This run uses the IHP SG13G2 PDK with a modified .lib file. The gates' delay, capacitance and power values were changed, so the results differ from those of the original IHP SG13G2. The other PDK files (.lef, .gds, wire RC) are unchanged.

`src/rtl/spi_pkg.sv`:
```
// Shared definitions for the SPI master family: FSM states, default frame field widths
// and the select-width helper.
package spi_pkg;

   typedef enum logic [2:0] {
      IDLE,
      SCAN,
      SETUP,
      SHIFT,
      HOLD,
      PUBLISH
   } spi_state_t;

   localparam int DEF_INDEX_BITS = 12;
   localparam int DEF_ID_BITS    = 4;

   // A single slave still needs a one-bit select bus.
   function automatic int sel_width(input int n);
      return (n > 1) ? $clog2(n) : 1;
   endfunction

endpackage

```
`src/rtl/spi_sclk_gen.sv`:
```
// SCLK generator: toggles every CLK_DIV clocks while enabled and flags the edge about to occur.
// The first toggle happens in the first enabled cycle, so the caller enables one cycle early.
module spi_sclk_gen #(
   parameter int CLK_DIV = 4
) (
   input  logic clk,
   input  logic srst,
   input  logic en,
   input  logic cpol,
   output logic sclk,
   output logic lead_stb,
   output logic trail_stb
);

   localparam int CNT_W = (CLK_DIV > 1) ? $clog2(CLK_DIV) : 1;

   logic [CNT_W-1:0] cnt_reg;
   logic             sclk_reg;
   logic             tick;

   assign tick      = en && (cnt_reg == CNT_W'(CLK_DIV - 1));
   assign lead_stb  = tick && (sclk_reg == cpol);
   assign trail_stb = tick && (sclk_reg != cpol);
   assign sclk      = sclk_reg;

   always_ff @(posedge clk) begin
      if (srst) begin
         cnt_reg  <= CNT_W'(CLK_DIV - 1);
         sclk_reg <= cpol;
      end else if (!en) begin
         cnt_reg  <= CNT_W'(CLK_DIV - 1);
         sclk_reg <= cpol;
      end else if (tick) begin
         cnt_reg  <= '0;
         sclk_reg <= ~sclk_reg;
      end else begin
         cnt_reg  <= cnt_reg + 1'b1;
      end
   end

endmodule

```
`src/rtl/spi_multi_request_data.sv`:
```
// Multi-slave SPI receive master: one start sweeps every enabled slave in ascending order,
// reads one frame each and publishes it as sin_index/uart_id with an ID-consistency flag.
module spi_multi_request_data
   import spi_pkg::*;
#(
   parameter int N_SLAVES   = 3,
   parameter int INDEX_BITS = DEF_INDEX_BITS,
   parameter int ID_BITS    = DEF_ID_BITS,
   parameter int CLK_DIV    = 4,
   parameter int CS_SETUP   = 2,
   parameter int CS_HOLD    = 2,
   parameter bit CPOL       = 1'b0
) (
   input  logic                             clk,
   input  logic                             reset,
   input  logic                             start_transfer,
   input  logic [N_SLAVES-1:0]              slave_en,
   input  logic [N_SLAVES-1:0]              miso,
   output logic [N_SLAVES-1:0]              spi_clk,
   output logic [N_SLAVES-1:0]              cs_n,
   output logic                             busy,
   output logic                             data_valid,
   output logic [sel_width(N_SLAVES)-1:0]   slave_sel,
   output logic [INDEX_BITS-1:0]            sin_index,
   output logic [ID_BITS-1:0]               uart_id,
   output logic                             id_mismatch,
   output logic                             sweep_done
);

   localparam int SEL_W      = sel_width(N_SLAVES);
   localparam int FRAME_BITS = INDEX_BITS + ID_BITS;
   localparam int SHIFT_CYC  = 2 * CLK_DIV * FRAME_BITS;
   localparam int TMR_W      = $clog2(SHIFT_CYC + CS_SETUP + CS_HOLD + 1);
   localparam int BIT_W      = $clog2(FRAME_BITS + 1);

   spi_state_t              state_reg, state_next;
   logic [N_SLAVES-1:0]     mask_reg;
   logic [SEL_W-1:0]        cur_sel_reg;
   logic [SEL_W-1:0]        lowest_sel;
   logic [TMR_W-1:0]        tmr_reg;
   logic [BIT_W-1:0]        bit_cnt_reg;
   logic [FRAME_BITS-1:0]   shreg_reg;
   logic [N_SLAVES-1:0]     cs_n_reg;
   logic                    busy_reg;
   logic                    data_valid_reg;
   logic                    sweep_done_reg;
   logic [SEL_W-1:0]        slave_sel_reg;
   logic [INDEX_BITS-1:0]   sin_index_reg;
   logic [ID_BITS-1:0]      uart_id_reg;
   logic                    id_mismatch_reg;
   logic                    tmr_zero;
   logic                    gen_en;
   logic                    sclk;
   logic                    lead_stb;
   logic                    trail_stb;

   assign tmr_zero = (tmr_reg == '0);
   // Enabling in the last SETUP cycle puts the first leading edge exactly CS_SETUP clocks after cs_n falls.
   assign gen_en   = ((state_reg == SETUP) && tmr_zero) ||
                     ((state_reg == SHIFT) && (bit_cnt_reg != BIT_W'(FRAME_BITS)));

   spi_sclk_gen #(
      .CLK_DIV (CLK_DIV)
   ) u_sclk_gen (
      .clk       (clk),
      .srst      (reset),
      .en        (gen_en),
      .cpol      (CPOL),
      .sclk      (sclk),
      .lead_stb  (lead_stb),
      .trail_stb (trail_stb)
   );

   genvar gi;
   generate
      for (gi = 0; gi < N_SLAVES; gi++) begin : g_slave
         assign spi_clk[gi] = (cur_sel_reg == SEL_W'(gi)) ? sclk : CPOL;
         assign cs_n[gi]    = cs_n_reg[gi];
      end
   endgenerate

   assign busy        = busy_reg;
   assign data_valid  = data_valid_reg;
   assign sweep_done  = sweep_done_reg;
   assign slave_sel   = slave_sel_reg;
   assign sin_index   = sin_index_reg;
   assign uart_id     = uart_id_reg;
   assign id_mismatch = id_mismatch_reg;

   // Descending scan so the lowest set bit is the final assignment.
   always_comb begin
      lowest_sel = '0;
      for (int i = N_SLAVES - 1; i >= 0; i--) begin
         if (mask_reg[i]) lowest_sel = SEL_W'(i);
      end
   end

   always_ff @(posedge clk) begin
      if (reset) state_reg <= IDLE;
      else       state_reg <= state_next;
   end

   always_comb begin
      state_next = state_reg;
      case (state_reg)
         IDLE:    if (start_transfer) state_next = SCAN;
         SCAN:    state_next = (mask_reg == '0) ? IDLE : SETUP;
         SETUP:   if (tmr_zero) state_next = SHIFT;
         SHIFT:   if (tmr_zero) state_next = HOLD;
         HOLD:    if (tmr_zero) state_next = PUBLISH;
         PUBLISH: state_next = SCAN;
         default: state_next = IDLE;
      endcase
   end

   always_ff @(posedge clk) begin
      if (reset) begin
         mask_reg        <= '0;
         cur_sel_reg     <= '0;
         tmr_reg         <= '0;
         bit_cnt_reg     <= '0;
         shreg_reg       <= '0;
         cs_n_reg        <= '1;
         busy_reg        <= 1'b0;
         data_valid_reg  <= 1'b0;
         sweep_done_reg  <= 1'b0;
         slave_sel_reg   <= '0;
         sin_index_reg   <= '0;
         uart_id_reg     <= '0;
         id_mismatch_reg <= 1'b0;
      end else begin
         data_valid_reg <= 1'b0;
         sweep_done_reg <= 1'b0;
         if (lead_stb)  shreg_reg   <= {shreg_reg[FRAME_BITS-2:0], miso[cur_sel_reg]};
         if (trail_stb) bit_cnt_reg <= bit_cnt_reg + 1'b1;
         case (state_reg)
            IDLE: begin
               if (start_transfer) begin
                  mask_reg <= slave_en;
                  busy_reg <= 1'b1;
               end
            end
            SCAN: begin
               if (mask_reg == '0) begin
                  sweep_done_reg <= 1'b1;
                  busy_reg       <= 1'b0;
               end else begin
                  cur_sel_reg <= lowest_sel;
                  cs_n_reg    <= ~(N_SLAVES'(1) << lowest_sel);
                  tmr_reg     <= TMR_W'(CS_SETUP - 1);
                  bit_cnt_reg <= '0;
               end
            end
            SETUP:   tmr_reg <= tmr_zero ? TMR_W'(SHIFT_CYC - 1) : tmr_reg - 1'b1;
            SHIFT:   tmr_reg <= tmr_zero ? TMR_W'(CS_HOLD - 1) : tmr_reg - 1'b1;
            HOLD: begin
               if (tmr_zero) cs_n_reg <= '1;
               else          tmr_reg  <= tmr_reg - 1'b1;
            end
            PUBLISH: begin
               sin_index_reg         <= shreg_reg[FRAME_BITS-1:ID_BITS];
               uart_id_reg           <= shreg_reg[ID_BITS-1:0];
               slave_sel_reg         <= cur_sel_reg;
               id_mismatch_reg       <= 32'(shreg_reg[ID_BITS-1:0]) != 32'(cur_sel_reg);
               data_valid_reg        <= 1'b1;
               mask_reg[cur_sel_reg] <= 1'b0;
            end
            default: ;
         endcase
      end
   end

endmodule

```
`config.mk`:
```
export PLATFORM = ihp-sg13g2
export DESIGN_NAME = spi_multi_request_data
export DESIGN_NICKNAME = d
export VERILOG_FILES = /design/src/rtl/spi_pkg.sv /design/src/rtl/spi_sclk_gen.sv /design/src/rtl/spi_multi_request_data.sv
export SDC_FILE = /design/constraint.sdc
export NUM_CORES = 1
export LEC_CHECK = 0
export BUFFER_PORTS_ARGS = -buffer_cell sg13g2_buf_4
export CAP_MARGIN = 20
export CORE_MARGIN = 30
export CORE_UTILIZATION = 26
export DETAILED_ROUTE_END_ITERATION = 6
export HOLD_SLACK_MARGIN = 0.15
export LIB_FILES = /design/modified/sg13g2_stdcell_typ_1p20V_25C.lib
export PLACE_DENSITY_LB_ADDON = 0.2
export SLEW_MARGIN = 10
export SYNTH_ARGS = -nofsm -noshare
export SYNTH_HDL_FRONTEND = slang
export SYNTH_SLANG_ARGS = --single-unit
```
`constraint.sdc`:
```
create_clock -name clk -period 4.75 [get_ports clk]
set_clock_uncertainty 0.05 [all_clocks]
set_input_delay 0 -clock clk [delete_from_list [all_inputs] [get_ports clk]]
set_output_delay 0 -clock clk [all_outputs]
set_load 0.005 [all_outputs]
```
`ihp-sg13g2_excerpts/config.mk`:
```
# From ihp-sg13g2/config.mk (excerpt)
# The design's config.mk overrides what is set with ?=.
export DONT_USE_CELLS += \
sg13g2_lgcp_1 \
sg13g2_sighold \
sg13g2_slgcp_1 \
sg13g2_dfrbp_2
export IO_PLACER_V ?= Metal2
export IO_PLACER_H ?= Metal3
export CORE_MARGIN ?= 17.5
export PLACE_DENSITY ?= 0.65
export MIN_ROUTING_LAYER    ?= Metal2
export MAX_ROUTING_LAYER    ?= Metal5
```
`ihp-sg13g2_excerpts/tech.lef`:
```
# From ihp-sg13g2/lef/sg13g2_tech.lef (excerpt)
LAYER Metal1
  TYPE ROUTING ;
  DIRECTION HORIZONTAL ;
  PITCH 0.42 ;
  WIDTH 0.16 ;
END Metal1
LAYER Metal2
  TYPE ROUTING ;
  DIRECTION VERTICAL ;
  PITCH 0.48 ;
  WIDTH 0.20 ;
END Metal2
LAYER Metal3
  TYPE ROUTING ;
  DIRECTION HORIZONTAL ;
  PITCH 0.42 ;
  WIDTH 0.20 ;
END Metal3
LAYER Metal4
  TYPE ROUTING ;
  DIRECTION VERTICAL ;
  PITCH 0.48 ;
  WIDTH 0.20 ;
END Metal4
LAYER Metal5
  TYPE ROUTING ;
  DIRECTION HORIZONTAL ;
  PITCH 0.42 ;
  WIDTH 0.20 ;
END Metal5
# From ihp-sg13g2/lef/sg13g2_stdcell.lef (excerpt)
SITE CoreSite
  CLASS CORE ;
  SIZE 0.48 BY 3.78 ;
END CoreSite
```
`ihp-sg13g2_excerpts/setRC.tcl`:
```
# From ihp-sg13g2/setRC.tcl (excerpt)
# Resistance in kohm and capacitance in pF, per um of wire. Final timing uses extracted values instead.
set_layer_rc -layer Metal2 -resistance 2.53519E-03 -capacitance 1.69121E-04
set_layer_rc -layer Metal3 -resistance 1.54329E-03 -capacitance 1.82832E-04
set_layer_rc -layer Metal4 -resistance 6.31424E-04 -capacitance 1.66454E-04
set_layer_rc -layer Metal5 -resistance 6.84051E-04 -capacitance 8.57431E-05
set_wire_rc -signal -resistance 2.07259E-03 -capacitance 1.73072E-04
set_wire_rc -clock -resistance 2.48603E-03 -capacitance 1.44812E-04
```
`ihp-sg13g2_excerpts/modified/cells.lib`:
```
/* modified .lib: these are not the original PDK's values */
/* Excerpt of the modified library that the flow read. Cells: for some kinds of gate, the type with
   the most instances after synthesis (run 1). Some cells of the worst setup path after layout (run
   1) are included. Delay tables are given for some arcs of that path, cut to the rows and columns
   near its slews and loads. Where several tables fit an arc's edges, the slowest sets its delay;
   tables that set no delay on this path are left out. Further tables are examples, with their first
   few index points only. Other cells, attributes and tables are omitted. */
/* /design/modified/sg13g2_stdcell_typ_1p20V_25C.lib (modified) */
library (sg13g2_stdcell_typ_1p20V_25C) {
  delay_model : table_lookup;
  capacitive_load_unit (1,pf);
  leakage_power_unit : "1pW";
  time_unit : "1ns";
  voltage_unit : "1V";
  nom_voltage : 1.2;
  power_lut_template (POWER_7x7ds1) {
    variable_1 : input_transition_time;
    variable_2 : total_output_net_capacitance;
  }
  lu_table_template (TIMING_DELAY_7x7ds1) {
    variable_1 : input_net_transition;
    variable_2 : total_output_net_capacitance;
  }
  power_lut_template (passive_POWER_7x1ds1) {
    variable_1 : input_transition_time;
  }
  cell (sg13g2_a21oi_1) {
    area : 9.072;
    cell_leakage_power : 302.219;
    pin (Y) {
      direction : "output";
      function : "!((A1*A2)+B1)";
      max_capacitance : 0.3;
      internal_power () {
        related_pin : "B1";
        rise_power (POWER_7x7ds1) {
          index_1 ("0.0186, 0.0966, 0.174");
          index_2 ("0.001, 0.0234, 0.039");
          values ( \
            "0.00189611, 0.00227442, 0.00223953", \
            "0.00184585, 0.00206401, 0.00210462", \
            "0.00197606, 0.00199928, 0.00204959" \
          );
        }
      }
    }
    pin (A1) {
      direction : "input";
      capacitance : 0.00364684;
      rise_capacitance : 0.00361296;
      fall_capacitance : 0.00368072;
    }
    pin (A2) {
      direction : "input";
      capacitance : 0.00368988;
      rise_capacitance : 0.00374594;
      fall_capacitance : 0.00363382;
    }
    pin (B1) {
      direction : "input";
      capacitance : 0.00348273;
      rise_capacitance : 0.00356805;
      fall_capacitance : 0.00339743;
    }
  }
  cell (sg13g2_a22oi_1) {
    area : 10.8486;
    pin (Y) {
      direction : "output";
      function : "!((A1*A2)+(B1*B2))";
      max_capacitance : 0.3;
      timing () {
        related_pin : "A1";
        timing_sense : negative_unate;
        timing_type : combinational;
        when : "(A2 * B1)";
        cell_fall (TIMING_DELAY_7x7ds1) {
          index_1 ("0.0966, 0.174, 0.3294");
          index_2 ("0.001, 0.0234");
          values ( \
            "0.104999, 0.250758", \
            "0.133124, 0.302384", \
            "0.172726, 0.384767" \
          );
        }
      }
    }
    pin (A1) {
      direction : "input";
      capacitance : 0.00375537;
      rise_capacitance : 0.00372749;
      fall_capacitance : 0.00378325;
    }
    pin (A2) {
      direction : "input";
      capacitance : 0.00374578;
      rise_capacitance : 0.00380794;
      fall_capacitance : 0.00368364;
    }
    pin (B1) {
      direction : "input";
      capacitance : 0.00367582;
      rise_capacitance : 0.00384181;
      fall_capacitance : 0.00350985;
    }
    pin (B2) {
      direction : "input";
      capacitance : 0.00364862;
      rise_capacitance : 0.00372534;
      fall_capacitance : 0.00357192;
    }
  }
  cell (sg13g2_and2_1) {
    area : 9.072;
    cell_leakage_power : 333.016;
    pin (X) {
      direction : "output";
      function : "(A*B)";
      max_capacitance : 0.3;
      timing () {
        related_pin : "A";
        timing_sense : positive_unate;
        timing_type : combinational;
        cell_rise (TIMING_DELAY_7x7ds1) {
          index_1 ("0.0186, 0.0966, 0.174");
          index_2 ("0.001, 0.0234");
          values ( \
            "0.0735902, 0.149941", \
            "0.109321, 0.186752", \
            "0.132768, 0.211116" \
          );
        }
      }
    }
    pin (A) {
      direction : "input";
      capacitance : 0.00302565;
      rise_capacitance : 0.0030278;
      fall_capacitance : 0.00302348;
    }
    pin (B) {
      direction : "input";
      capacitance : 0.00301798;
      rise_capacitance : 0.0030815;
      fall_capacitance : 0.00295446;
    }
  }
  cell (sg13g2_buf_1) {
    area : 7.2576;
    cell_leakage_power : 258.142;
    pin (X) {
      direction : "output";
      function : "A";
      max_capacitance : 0.3;
      timing () {
        related_pin : "A";
        timing_sense : positive_unate;
        timing_type : combinational;
        cell_fall (TIMING_DELAY_7x7ds1) {
          index_1 ("0.0966, 0.174, 0.3294");
          index_2 ("0.039, 0.0648");
          values ( \
            "0.162918, 0.215763", \
            "0.18264, 0.235626", \
            "0.211188, 0.264232" \
          );
        }
      }
    }
    pin (A) {
      direction : "input";
      capacitance : 0.00242183;
      rise_capacitance : 0.00245322;
      fall_capacitance : 0.00239043;
    }
  }
  cell (sg13g2_dfrbpq_1) {
    area : 48.9888;
    cell_leakage_power : 969.98;
    pin (Q) {
      direction : "output";
      function : "IQ";
      max_capacitance : 0.3;
      timing () {
        related_pin : "CLK";
        timing_sense : non_unate;
        timing_type : rising_edge;
        cell_fall (TIMING_DELAY_7x7ds1) {
          index_1 ("0.0186, 0.0966");
          index_2 ("0.0234, 0.039");
          values ( \
            "0.209118, 0.243731", \
            "0.246853, 0.281603" \
          );
        }
      }
    }
    pin (CLK) {
      direction : "input";
      capacitance : 0.00387755;
      rise_capacitance : 0.00415709;
      fall_capacitance : 0.00355142;
      internal_power () {
        rise_power (passive_POWER_7x1ds1) {
          index_1 ("0.0186, 0.0966, 0.174");
          values ( \
            "0.0115991, 0.0111935, 0.0112212" \
          );
        }
      }
    }
    pin (D) {
      direction : "input";
      capacitance : 0.00198747;
      rise_capacitance : 0.00197334;
      fall_capacitance : 0.00200161;
    }
    pin (RESET_B) {
      direction : "input";
      capacitance : 0.00712132;
      rise_capacitance : 0.00713523;
      fall_capacitance : 0.00710973;
    }
    ff (IQ,IQN) {
      clear : "RESET_B'";
      clocked_on : "CLK";
      next_state : "D";
    }
  }
  cell (sg13g2_inv_1) {
    area : 5.4432;
    cell_leakage_power : 90.0946;
    pin (Y) {
      direction : "output";
      function : "!(A)";
      max_capacitance : 0.3;
      timing () {
        related_pin : "A";
        timing_sense : negative_unate;
        timing_type : combinational;
        cell_rise (TIMING_DELAY_7x7ds1) {
          index_1 ("0.0186, 0.0966, 0.174");
          index_2 ("0.001, 0.0234, 0.039");
          values ( \
            "0.0312583, 0.129043, 0.194768", \
            "0.0605468, 0.193616, 0.26196", \
            "0.0751781, 0.244766, 0.32108" \
          );
        }
      }
    }
    pin (A) {
      direction : "input";
      capacitance : 0.00378503;
      rise_capacitance : 0.00385334;
      fall_capacitance : 0.00371674;
    }
  }
  cell (sg13g2_mux2_1) {
    area : 18.144;
    cell_leakage_power : 330.094;
    pin (X) {
      direction : "output";
      function : "(!S*A0)+(S*A1)";
      max_capacitance : 0.3;
    }
    pin (A0) {
      direction : "input";
      capacitance : 0.00289177;
      rise_capacitance : 0.00293593;
      fall_capacitance : 0.0028476;
    }
    pin (A1) {
      direction : "input";
      capacitance : 0.00299999;
      rise_capacitance : 0.00304398;
      fall_capacitance : 0.00295601;
    }
    pin (S) {
      direction : "input";
      capacitance : 0.00525232;
      rise_capacitance : 0.00530045;
      fall_capacitance : 0.00520419;
    }
  }
  cell (sg13g2_mux2_2) {
    area : 19.9584;
    pin (X) {
      direction : "output";
      function : "(!S*A0)+(S*A1)";
      max_capacitance : 0.6;
      timing () {
        related_pin : "S";
        timing_sense : negative_unate;
        timing_type : combinational;
        when : "(A0 * !A1)";
        cell_rise (TIMING_DELAY_7x7ds1) {
          index_1 ("0.0966, 0.174");
          index_2 ("0.001, 0.0468");
          values ( \
            "0.148151, 0.219684", \
            "0.167408, 0.238852" \
          );
        }
      }
    }
    pin (A0) {
      direction : "input";
      capacitance : 0.00288296;
      rise_capacitance : 0.00292401;
      fall_capacitance : 0.0028419;
    }
    pin (A1) {
      direction : "input";
      capacitance : 0.00299028;
      rise_capacitance : 0.00303148;
      fall_capacitance : 0.00294909;
    }
    pin (S) {
      direction : "input";
      capacitance : 0.00524387;
      rise_capacitance : 0.00529214;
      fall_capacitance : 0.00519558;
    }
  }
  cell (sg13g2_nand2_1) {
    area : 7.2576;
    cell_leakage_power : 153.554;
    pin (Y) {
      direction : "output";
      function : "!(A*B)";
      max_capacitance : 0.3;
      timing () {
        related_pin : "A";
        timing_sense : negative_unate;
        timing_type : combinational;
        cell_rise (TIMING_DELAY_7x7ds1) {
          index_1 ("0.0186, 0.0966, 0.174");
          index_2 ("0.001, 0.0234");
          values ( \
            "0.0311237, 0.118999", \
            "0.0598767, 0.177433", \
            "0.0742256, 0.223732" \
          );
        }
      }
      internal_power () {
        related_pin : "B";
        rise_power (POWER_7x7ds1) {
          index_1 ("0.0186, 0.0966");
          index_2 ("0.001, 0.0234");
          values ( \
            "0.00289641, 0.00311548", \
            "0.00266989, 0.00291335" \
          );
        }
      }
    }
    pin (A) {
      direction : "input";
      capacitance : 0.00320338;
      rise_capacitance : 0.00324968;
      fall_capacitance : 0.00315708;
    }
    pin (B) {
      direction : "input";
      capacitance : 0.00330571;
      rise_capacitance : 0.00343659;
      fall_capacitance : 0.00317482;
    }
  }
  cell (sg13g2_nor2_1) {
    area : 7.2576;
    cell_leakage_power : 175.798;
    pin (Y) {
      direction : "output";
      function : "!(A+B)";
      max_capacitance : 0.3;
    }
    pin (A) {
      direction : "input";
      capacitance : 0.00431777;
      rise_capacitance : 0.0042773;
      fall_capacitance : 0.00435824;
    }
    pin (B) {
      direction : "input";
      capacitance : 0.00414507;
      rise_capacitance : 0.00424973;
      fall_capacitance : 0.00404038;
    }
  }
  cell (sg13g2_nor2b_2) {
    area : 12.7008;
    pin (Y) {
      direction : "output";
      function : "!(A+!B_N)";
      max_capacitance : 0.6;
      timing () {
        related_pin : "B_N";
        timing_sense : positive_unate;
        timing_type : combinational;
        cell_rise (TIMING_DELAY_7x7ds1) {
          index_1 ("0.174, 0.3294, 0.6408");
          index_2 ("0.001, 0.0468");
          values ( \
            "0.22551, 0.442284", \
            "0.284445, 0.503761", \
            "0.365991, 0.592464" \
          );
        }
      }
    }
    pin (A) {
      direction : "input";
      capacitance : 0.00805374;
      rise_capacitance : 0.00827573;
      fall_capacitance : 0.00783177;
    }
    pin (B_N) {
      direction : "input";
      capacitance : 0.00380627;
      rise_capacitance : 0.00386953;
      fall_capacitance : 0.00374301;
    }
  }
  cell (sg13g2_o21ai_1) {
    area : 9.072;
    cell_leakage_power : 221.62;
    pin (Y) {
      direction : "output";
      function : "!((A1+A2)*B1)";
      max_capacitance : 0.3;
      timing () {
        related_pin : "A1";
        timing_sense : negative_unate;
        timing_type : combinational;
        cell_rise (TIMING_DELAY_7x7ds1) {
          index_1 ("0.0186, 0.0966, 0.174");
          index_2 ("0.001, 0.0234, 0.039");
          values ( \
            "0.082215, 0.275061, 0.40711", \
            "0.117278, 0.314919, 0.447317", \
            "0.140077, 0.349031, 0.481913" \
          );
        }
      }
    }
    pin (A1) {
      direction : "input";
      capacitance : 0.00458531;
      rise_capacitance : 0.00471128;
      fall_capacitance : 0.00445933;
    }
    pin (A2) {
      direction : "input";
      capacitance : 0.00454322;
      rise_capacitance : 0.00479745;
      fall_capacitance : 0.00428898;
    }
    pin (B1) {
      direction : "input";
      capacitance : 0.0043651;
      rise_capacitance : 0.00448748;
      fall_capacitance : 0.00424271;
    }
  }
  cell (sg13g2_or3_1) {
    area : 12.7008;
    cell_leakage_power : 159.719;
    pin (X) {
      direction : "output";
      function : "(A+B+C)";
      max_capacitance : 0.3;
      timing () {
        related_pin : "A";
        timing_sense : positive_unate;
        timing_type : combinational;
        cell_rise (TIMING_DELAY_7x7ds1) {
          index_1 ("0.0186, 0.0966, 0.174");
          index_2 ("0.001, 0.0234");
          values ( \
            "0.0742399, 0.152027", \
            "0.121258, 0.199499", \
            "0.153225, 0.232721" \
          );
        }
      }
    }
    pin (A) {
      direction : "input";
      capacitance : 0.00293148;
      rise_capacitance : 0.00294344;
      fall_capacitance : 0.00291954;
    }
    pin (B) {
      direction : "input";
      capacitance : 0.00285622;
      rise_capacitance : 0.00289775;
      fall_capacitance : 0.00281469;
    }
    pin (C) {
      direction : "input";
      capacitance : 0.00271548;
      rise_capacitance : 0.00282431;
      fall_capacitance : 0.00260666;
    }
  }
  cell (sg13g2_tiehi) {
    area : 7.2576;
    cell_leakage_power : 128.326;
    pin (L_HI) {
      direction : "output";
      function : "1";
    }
  }
  cell (sg13g2_xnor2_1) {
    area : 14.5152;
    cell_leakage_power : 325.261;
    pin (Y) {
      direction : "output";
      function : "!(A^B)";
      max_capacitance : 0.3;
      timing () {
        related_pin : "A";
        timing_sense : non_unate;
        timing_type : combinational;
        cell_rise (TIMING_DELAY_7x7ds1) {
          index_1 ("0.0186, 0.0966, 0.174");
          index_2 ("0.001, 0.0234, 0.039");
          values ( \
            "0.0788743, 0.270302, 0.400703", \
            "0.11881, 0.316945, 0.447875", \
            "0.143618, 0.357232, 0.489292" \
          );
        }
      }
    }
    pin (A) {
      direction : "input";
      capacitance : 0.0081516;
      rise_capacitance : 0.00819972;
      fall_capacitance : 0.00810347;
    }
    pin (B) {
      direction : "input";
      capacitance : 0.00737805;
      rise_capacitance : 0.00740893;
      fall_capacitance : 0.00734716;
    }
  }
}
```
(results with the modified .lib)
=== Cells and area after synthesis (run 1), for the excerpt's cell types ===
{| class="wikitable"
|+ Cells by type
! library cell !! count !! area (um^2)
|-
| dfrbpq_1 || 65 || 3184.3
|-
| nand2_1 || 48 || 348.4
|-
| a21oi_1 || 41 || 372.0
|-
| nor2_1 || 27 || 196.0
|-
| o21ai_1 || 15 || 136.1
|-
| buf_1 || 14 || 101.6
|-
| mux2_1 || 9 || 163.3
|-
| mux2_2 || 7 || 139.7
|-
| inv_1 || 7 || 38.1
|-
| xnor2_1 || 5 || 72.6
|-
| or3_1 || 3 || 38.1
|-
| a22oi_1 || 3 || 32.5
|-
| and2_1 || 2 || 18.1
|-
| nor2b_2 || 1 || 12.7
|-
| tiehi || 1 || 7.3
|-
| other types (20) || 85 || 929.0
|-
| all cells || 333 || 5789.6
|}

=== Slew, load and delay along the final worst setup path (run 1) ===
Loads are pin plus wire capacitance. Wire resistance can move a delay away from a plain table lookup.

* Path type: register -> register
* Launch clock arrival: 0.2698 ns

{| class="wikitable"
|+ Arc by arc
! library cell !! timing arc !! transitions !! wire delay to the input (ns) !! slew at the input (ns) !! fanout !! output load (pF) !! cell delay (ns) !! output arrival (ns)
|-
| dfrbpq_1 || CLK -> Q || rise -> fall || 0.0000 || 0.0255 || 4 || 0.0294 || 0.2255 || 0.4954
|-
| nor4_2 || B -> Y || fall -> rise || 0.0004 || 0.0956 || 2 || 0.0101 || 0.2963 || 0.7920
|-
| nor2b_2 || B_N -> Y || rise -> rise || 0.0001 || 0.2304 || 7 || 0.0387 || 0.4259 || 1.2180
|-
| a22oi_1 || A1 -> Y || rise -> fall || 0.0005 || 0.2903 || 3 || 0.0156 || 0.2937 || 1.5122
|-
| buf_1 || A -> X || fall -> fall || 0.0002 || 0.2160 || 8 || 0.0438 || 0.1997 || 1.7121
|-
| buf_1 || A -> X || fall -> fall || 0.0006 || 0.1300 || 8 || 0.0517 || 0.1969 || 1.9096
|-
| mux2_2 || S -> X || fall -> rise || 0.0004 || 0.1514 || 1 || 0.0049 || 0.1679 || 2.0779
|-
| nor2b_1 || B_N -> Y || rise -> rise || 0.0000 || 0.0325 || 1 || 0.0034 || 0.1457 || 2.2236
|}

* Arrival: 2.2236 ns
* Required time: 4.8329 ns
* Path slack: 2.6093 ns

(results with the modified .lib)
==> results.toml, run 1 <==
[worst_hold_path]
min_path_type = "input pin to flop"

[power_and_ir_drop]
seq_power_share_pct = 38.1
power_density_mw_per_mm2 = 270.1
switchingPower_mw = 0.3142
clockPowerShare_pct = 56.5
power.internal_mw = 1.786
p_comb_share_pct = 5.5
vdd_drop_max_uv = 5494
sw_frac_of_total_pct = 14.94
power_mw = 2.102
power.leakage_nw = 2049

[timing]
finalSetupViolations = 0
max_slew_margin_pct = 81.66
rsz0062_at_grt = "false"
period_minus_slack_ns = 2.141
drv_fanout = 1
period_share_pct = 45.07
tightest_slew_ns = 0.4599
fmax_mhz = 467.1
drv_slew = 0
finalHoldViolCount = 0
tns_ns = 0

[logic_synthesis]
ys.flop_type = "dfrbpq_1"
yosysUniqueCellTypes = 35
synth_commonest_cells = "65 x dfrbpq_1, 48 x nand2_1, 41 x a21oi_1"
syn_inst = 333
synth_top_area_share_pct = 55.00
yosysMostFrequentCell = "dfrbpq_1"
yosysTopAreaCell = "dfrbpq_1"
syn_area_sq_mm = 0.005790
yosysSeqAreaShare_pct = 55.00
syn_avg_cell_area_sq_um = 17.39
synth.area.top_cells = "dfrbpq_1 55%, a21oi_1 6.4%, nand2_1 6.0%"
yosys_warnings = 1
ys_ff_latch = 65

[worst_setup_path]
setup.worst_path.end_class = "flop"
crit_fanout = 8
critPathRequiredTime_ns = 4.83
cp_data_arrival_time_ns = 2.22
startpoint_type = "flop"
worstSetupPathType = "flop to flop"

[global_route]
grt_pass1_wl_um = 16410
grt_max_degree = 17
grt_overflow = 0
grt_pass1_vias = 2611
metal4_usage_pct = 0
antenna_found_initial = 0
track_usage_pct = 3.245
top_usage_layer = "Metal2"
use_metal2_pct = 7.755
grt_use_metal3_pct = 5.456

[clock_tree]
h-tree-depth = 4
cts.sinks = 65
cts_tree = "done"
cts_root_buffer = "buf_8"
numCtsBuffers = 17
cts-resized-gates = 0
cts_setup_buffers = 0
cts-hold-fix-buffers = 7
cts.path.max_buffers = 2
clk_latency_ns = 0.28
clk_pin_slew_ns = 0.03

[finish]
ff_latch_area_sq_mm = 0.003184
largest_reg_flops = 16
syn2layout_area_growth_pct = 34.44
nets = 468
antenna-diode-count = 0
drive_above_1_share_pct = 16.95
multiInputGateArea_sq_mm = 0.002333
fill_cells = 1407

[run_status]
violations = "fanout limit"
status = "complete, but fails checks"

[drt]
drc = 0
drt-total-wl_um = 10260
post_drt_wl_per_cell_um = 21.73
dr.pass1.iters = 4
drt_iter0_markers = 69
via_per_inst = 5.214
detail-route-antenna-nets = 0
dr_total_vias = 2461

[floorplan]
io_pins = 37
initial_core_util_pct = 26.39
die_x_um = 209.2
die_area_sq_mm = 0.04378
die_h_um = 209.2
core_area_sq_mm = 0.02194
n_tap_cell = 0
rows = 39

[placement]
gp_congestion = 0.4896
portBuffers = 36
place_hpwl_um = 7875

[flow_run]
max_cap_viol_count = 0
[worst paths after layout]
check	endpoint	depth (start not counted)	start	slack [ns]
worst min register to register	tmr_reg[7]	2	tmr_reg[7]	0.28
worst min-delay path	shreg_reg[0]	5	miso[1]	0.17
worst max-delay path	shreg_reg[1]	7	tmr_reg[4]	2.61
worst max register to register	shreg_reg[1]	7	tmr_reg[4]	2.61
[layout by cell type, fill, tap and decap left out, types with 2 or more instances in the layout]
cell type      synthesis  routed
o21ai_1               15      15
and2_1                 2       2
a22oi_1                3       3
or4_1                  2       2
tiehi                  1      65
nand3_1                5       5
xnor2_1                5       5
nand2b_1              13      13
or2_1                  3       3
nor2b_1               19      19
or3_1                  3       3
mux2_2                 7       7
nand2_1               48      48
a21oi_1               41      41
xor2_1                 2       2
mux2_1                 9       9
inv_1                  7       7
buf_16                 1      16
buf_1                 14      21
dlygate4sd3_1          0       7
buf_4                  2      51
nor4_1                 4       4
nand3b_1               6       6
dfrbpq_1              65      65
a21o_1                 3       3
nor3_1                15      15
nor2_1                27      27
[power groups by stage]
stage | combinational [mW] | sequential, mW | clock [mW]
floorplan | 0.0958 | 0.804 | 0
global placement | 0.108 | 0.807 | 0
detailed placement | 0.109 | 0.807 | 0
CTS | 0.116 | 0.800 | 1.20
global route | 0.127 | 0.801 | 1.23
finish | 0.115 | 0.800 | 1.19
[layout make-up]
type	instances	area share (%)
clock buffer	32	12.42
inverter	7	0.4895
multi-input combinational	239	29.98
sequential	65	40.91
tie	65	6.061
timing repair buffer	64	10.14
[through the flow]
step / cell area (sq um) / setup slack [ns] / util (%) / hold slack, ns / instances
floorplan: 6254 / 3.089 / - / 0.09659 / 397
global placement: 6702 / 2.660 / 30.55 / 0.1384 / 433
detailed placement: 6702 / 2.586 / 30.55 / 0.1364 / 433
CTS: 7784 / 2.573 / 35.48 / 0.1738 / 472
global route: 7784 / 2.423 / 35.48 / 0.1996 / 472
finish: 7784 / 2.609 / 35.48 / 0.1726 / 472
[cells by family (layout without fill, tap and decap cells)]
family	after synthesis	in the layout	synth area share (%)
buf+inv	28	103	4.575
compound gates	62	62	9.995
other cells	1	65	0.1254
flops	65	65	55.00
xor+xnor	7	7	1.755
mux	16	16	5.234
simple gates	154	154	23.32
[worst max-delay path, cell delays in order (launching register included)]
cell	delay, ns
dfrbpq_1	0.23
nor4_2	0.30
nor2b_2	0.43
a22oi_1	0.29
buf_1	0.20
buf_1	0.20
mux2_2	0.17
nor2b_1	0.15
[per-layer routing]
| layer | vias up | part of all wire [%] | wire (um) |
|---|---|---|---|
| Metal1 | 1378 | - | - |
| Metal2 | 1063 | 54 | 5544 |
| Metal3 | 20 | 45 | 4573 |
| Metal4 | 0 | 1.3 | 136 |
| Metal5 | - | 0 | 0 |
Power figures use the tool's default switching activity.
==> run 2: changes to the inputs <==
==> constraint.sdc (replaced) <==
create_clock -name clk -period 2.04 [get_ports clk]
set_clock_uncertainty 0.05 [all_clocks]
set_input_delay 0 -clock clk [delete_from_list [all_inputs] [get_ports clk]]
set_output_delay 0 -clock clk [all_outputs]
set_load 0.005 [all_outputs]
(results with the modified .lib)
==> results.toml, run 2 (synthesis results as in run 1) <==
[run_status]
status = "complete, but fails checks"
violations = "fanout limit"

[drt]
drt_iter0_markers = 114
drc = 0
detail-route-antenna-nets = 0
top_layer_used = "Metal5"
drt-total-wl_um = 10490
wl_metal2_um = 5706
via_per_inst = 5.230
post_drt_wl_per_cell_um = 21.95
wl_metal4_um = 77
dr.pass1.iters = 4
dr_total_vias = 2500
wl_metal3_um = 4700

[global_route]
grt_pass1_vias = 2630
grt_overflow = 0
grt_pass1_wl_um = 16650
antenna_found_initial = 0
track_usage_pct = 3.349
grt_max_degree = 17

[placement]
place_hpwl_um = 8031
portBuffers = 36
gp_congestion = 0.4920
placed_area_sq_mm = 0.006748
place_ws_ns = 0.2599
dp_cells = 439

[timing]
finalHoldViolCount = 0
tns_ns = 0
period_share_pct = 94.53
finalSetupViolations = 0
period_minus_slack_ns = 1.928
setup_ws_ns = 0.1116
drv_fanout = 1
drv_slew = 0
rsz0062_at_grt = "false"
fmax_mhz = 518.6
tightest_slew_ns = 0.4282
max_slew_margin_pct = 82.92

[worst_hold_path]
min_path_type = "input pin to flop"

[flow_run]
max_cap_viol_count = 0

[finish]
nets = 474
syn2layout_area_growth_pct = 35.22
antenna-diode-count = 0
stdcell_count = 478
largest_reg_flops = 16
final_cell_mix = "65 x dfrbpq_1, 65 x tiehi, 51 x buf_4"
finish.instance_area_sq_mm = 0.007829
drive_above_1_share_pct = 16.95
final_util_pct = 35.69
fill_cells = 1425

[worst_setup_path]
crit_slowest_cell = "dlygate4sd3_1"
crit_family = "simple AND/OR/NAND/NOR gates"
startpoint_type = "flop"
cp_data_arrival_time_ns = 2.03
path_buf_inv = 2
worstSetupPathType = "flop to flop"
crit_fanout = 4
cpPeakStageDelay_ns = 0.36
setup.worst_path.end_class = "flop"
critPathRequiredTime_ns = 2.15
path_cells = "nor4_2, nor2b_2, buf_1, xnor2_1, nand2_1, a21oi_1, dlygate4sd3_1"

[clock_tree]
clk_pin_slew_ns = 0.03
cts.path.max_buffers = 2
h-tree-depth = 4
cts_tree = "done"
numCtsBuffers = 17
cts_root_buffer = "buf_8"
cts.sinks = 65
clk_latency_ns = 0.28

[floorplan]
core_area_sq_mm = 0.02194
die_x_um = 209.2
initial_core_util_pct = 26.39
n_tap_cell = 0
rows = 39
io_pins = 37
die_h_um = 209.2
die_area_sq_mm = 0.04378

[power_and_ir_drop]
power_density_mw_per_mm2 = 626.8
power.leakage_nw = 2033
vdd_drop_max_uv = 7293
-- run 2: routing by layer --
layer / GRT usage, % / up-vias
Metal2: 8.277 / 1080
Metal4: 0 / 2
Metal1: - / 1395
Metal3: 5.417 / 23
Metal5: 0 / -
-- run 2: repair_timing --
action                     CTS  global route
hold buffers                 7             0
gates resized for setup      0             0
setup buffers                0             0
hold endpoints to repair    11             0
setup endpoints to repair    0             0
-- run 2: stage by stage --
stage | hold slack [ns] | power, mW
after global placement | 0.1724 | 2.140
final | 0.1679 | 4.908
after CTS | 0.1718 | 4.944
after global routing | 0.1788 | 5.029
after floorplan | 0.09659 | 2.096
after detailed placement | 0.1804 | 2.140
-- run 2: layout make-up --
type / instances / area, sq um / share of cell area [%]
clock buffers: 32 / 967.1 / 12.35
inverters: 7 / 38.10 / 0.4867
multi-input cells: 239 / 2333 / 29.80
flip-flops and latches: 65 / 3184 / 40.67
tie cells: 65 / 471.7 / 6.025
repair buffers: 70 / 834.6 / 10.66
-- run 2: power breakdown --
part           internal, mW  total [mW]  switching, mW
Clock                  2.19        2.77          0.570
Combinational         0.127       0.274          0.147
Sequential             1.84        1.87         0.0239
-- run 2: tightest hold or removal path: cells and delay by family --
kind	cells	cell delay, ns
AO/OA/AOI/OAI	1	0.15
AND/OR/NAND/NOR	2	0.23
buffers and inverters	1	0.06
-- run 2: path summary, 6_finish.rpt --
kind | start | slack (ns) | cells past startpoint | to
worst min-delay path | start_transfer | 0.17 | 4 | busy
worst max-delay path | tmr_reg[4] | 0.11 | 7 | state_reg[0]
worst max register to register | tmr_reg[4] | 0.11 | 7 | state_reg[0]
worst min register to register | sin_index[2] | 0.30 | 2 | sin_index[2]
==> run 3: changes to the inputs <==
--- a/config.mk
+++ b/config.mk
@@ -16,4 +16,5 @@
 export SLEW_MARGIN = 10
 export SYNTH_ARGS = -nofsm -noshare
 export SYNTH_HDL_FRONTEND = slang
+export SYNTH_HIERARCHICAL = 1
 export SYNTH_SLANG_ARGS = --single-unit
(results with the modified .lib)
==> results.toml, run 3 <==
[run_status]
status = "complete, but fails checks"
violations = "fanout limit, setup timing"

[logic_synthesis]
syn_inst = 330
yosys_warnings = 4
synth_commonest_cells = "68 x nand2_1, 65 x dfrbpq_1, 50 x a21oi_1"
synth.area.top_cells = "dfrbpq_1 57%, nand2_1 8.9%, a21oi_1 8.2%"
ys.flop_type = "dfrbpq_1"
yosysSeqAreaShare_pct = 57.24
yosysTopAreaCell = "dfrbpq_1"
yosysMostFrequentCell = "nand2_1"
ys_ff_latch = 65
synth_top_area_share_pct = 57.24
syn_area_sq_mm = 0.005563
yosysUniqueCellTypes = 32
syn_avg_cell_area_sq_um = 16.86

[worst_setup_path]
setup.worst_path.end_class = "flop"
crit_fanout = 3
startpoint_type = "flop"
critPathRequiredTime_ns = 2.12
r2r_setup_slack_ns = -0.08
path_cells = "or4_1, nor3_2, or2_1, and3_1, nand3_1, nor2b_1, and2_2, nand4_1, xor2_1, nor2_1"
r2r_end = "bit_cnt_reg[4]"
timing.rr.start = "tmr_reg[2]"
worstSetupPathType = "flop to flop"
cp_data_arrival_time_ns = 2.20
cpPeakStageDelay_ns = 0.29
crit_slowest_cell = "or4_1"
rr_worst_depth = 10

[floorplan]
core_area_sq_mm = 0.02096
rows = 38
io_pins = 37
die_x_um = 206.3
n_tap_cell = 0
die_h_um = 206.3
die_area_sq_mm = 0.04255
initial_core_util_pct = 26.54

[finish]
ff_latch_area_sq_mm = 0.003184
multiInputGateArea_sq_mm = 0.002234
final_util_pct = 38.51
largest_reg_flops = 16
nets = 502
fill_cells = 1360
stdcell_count = 506
final_cell_mix = "65 x dfrbpq_1, 65 x tiehi, 63 x nand2_1"
drive_above_1_share_pct = 17.98
syn2layout_area_growth_pct = 45.11
antenna-diode-count = 0

[global_route]
antenna_found_initial = 0
top_usage_layer = "Metal2"
metal4_usage_pct = 0
grt_max_degree = 17
track_usage_pct = 3.488
use_metal2_pct = 8.737
grt_pass1_wl_um = 16750
grt_use_metal3_pct = 5.551
grt_overflow = 0
grt_pass1_vias = 2714

[worst_hold_path]
min_path_type = "input pin to flop"
hold_path_depth = 3
min_from = "reset"
holdPathEnd = "mask_reg[2]"

[timing]
finalHoldViolCount = 0
drv_fanout = 1
max_slew_margin_pct = 85.75
drv_slew = 0
fmax_mhz = 472.0
period_minus_slack_ns = 2.119
rsz0062_at_grt = "true"
period_share_pct = 103.9
tightest_slew_ns = 0.3573
finalSetupViolations = 3
setup_ws_ns = -0.07871
fin_hold_ws_ns = 0.1929

[drt]
detail-route-antenna-nets = 0
drt_iter0_markers = 56
post_drt_wl_per_cell_um = 20.93
dr_total_vias = 2539
drt-total-wl_um = 10590
drc = 0
via_per_inst = 5.018
dr.pass1.iters = 4

[placement]
dp_cells = 463
place_hpwl_um = 8120
portBuffers = 36
gp_congestion = 0.4733

[clock_tree]
numCtsBuffers = 17
cts_tree = "done"
cts.path.max_buffers = 2
h-tree-depth = 4
clk_latency_ns = 0.27
cts.sinks = 65
clk_pin_slew_ns = 0.03
cts_root_buffer = "buf_8"

[power_and_ir_drop]
power_density_mw_per_mm2 = 619.1
power_mw = 4.998
power.leakage_nw = 1871
vdd_drop_max_uv = 20270

[flow_run]
max_cap_viol_count = 0
-- run 3: changes by cell type after synthesis, sizes merged, moves of 6 or more --
cell / delta
nor3: -11
o21ai: -9
buf: -6
nand2b: +12
nor2: -14
nand2: +20
mux2: -13
nor2b: -12
a21oi: +10
-- run 3: worst max-delay path by stage --
stage                                 to  slack (ns)  cells after the start       start
after floorplan           bit_cnt_reg[4]       -0.24                     10  tmr_reg[4]
after global placement    bit_cnt_reg[4]       -0.08                     10  tmr_reg[5]
after detailed placement  bit_cnt_reg[4]       -0.08                     10  tmr_reg[5]
after CTS                 bit_cnt_reg[4]       -0.08                     10  tmr_reg[2]
after global routing      bit_cnt_reg[3]       -0.28                     10  tmr_reg[2]
final                     bit_cnt_reg[4]       -0.08                     10  tmr_reg[2]
-- run 3: cells by family (layout without fill, tap and decap cells) --
family / Yosys count / after routing / synth area share, %
buffers and inverters: 25 / 137 / 3.001
DFF: 65 / 65 / 57.24
other: 3 / 67 / 0.3914
and+or+nand+nor: 151 / 151 / 22.86
xor gates and xnor gates: 11 / 11 / 2.870
AOI/OAI and AO/OA: 72 / 72 / 12.65
muxes: 3 / 3 / 0.9785
-- run 3: stage by stage --
| stage | setup TNS (ns) | area [sq um] | setup slack, ns |
|---|---|---|---|
| floorplan | -0.5548 | 6029 | -0.2408 |
| global placement | -0.1079 | 6829 | -0.07968 |
| global route | -1.311 | 8072 | -0.2813 |
| finish | -0.1519 | 8072 | -0.07871 |
| CTS | -0.1867 | 7945 | -0.08181 |
| detailed placement | -0.1841 | 6829 | -0.08172 |
-- run 3: repair_timing --
item,in CTS,in global routing
setup buffers,2,1
setup endpoints to repair,3,21
pin swaps,5,6
gates resized for setup,1,18
hold endpoints to repair,27,0
hold buffers,8,0
gates cloned,0,0
-- run 3: layout make-up --
| type | count | area share (%) |
|---|---|---|
| inverters | 10 | 0.6968 |
| flip-flops and latches | 65 | 39.45 |
| clock buffers | 32 | 11.98 |
| tie cells | 67 | 6.024 |
| multi-input cells | 237 | 27.67 |
| repair buffers | 95 | 14.18 |
-- run 3: power by group --
part           switching [mW]  internal [mW]  total [mW]
Combinational           0.179          0.192       0.371
Sequential             0.0182           1.85        1.87
Clock                   0.563           2.19        2.76
-- run 3: critical path: cells and delay by family (launching register included) --
family	cells	cell delay [ns]
and+or+nand+nor	9	1.55
xor gates and xnor gates	1	0.21
DFF	1	0.17
-- run 3: layer usage --
metal   share of wire (%)  routed length (um)  vias up
Metal1                  -                   -     1431
Metal2                 57                5985     1100
Metal3                 43                4556        8
Metal4               0.45                  48        0
Metal5                  0                   0        -
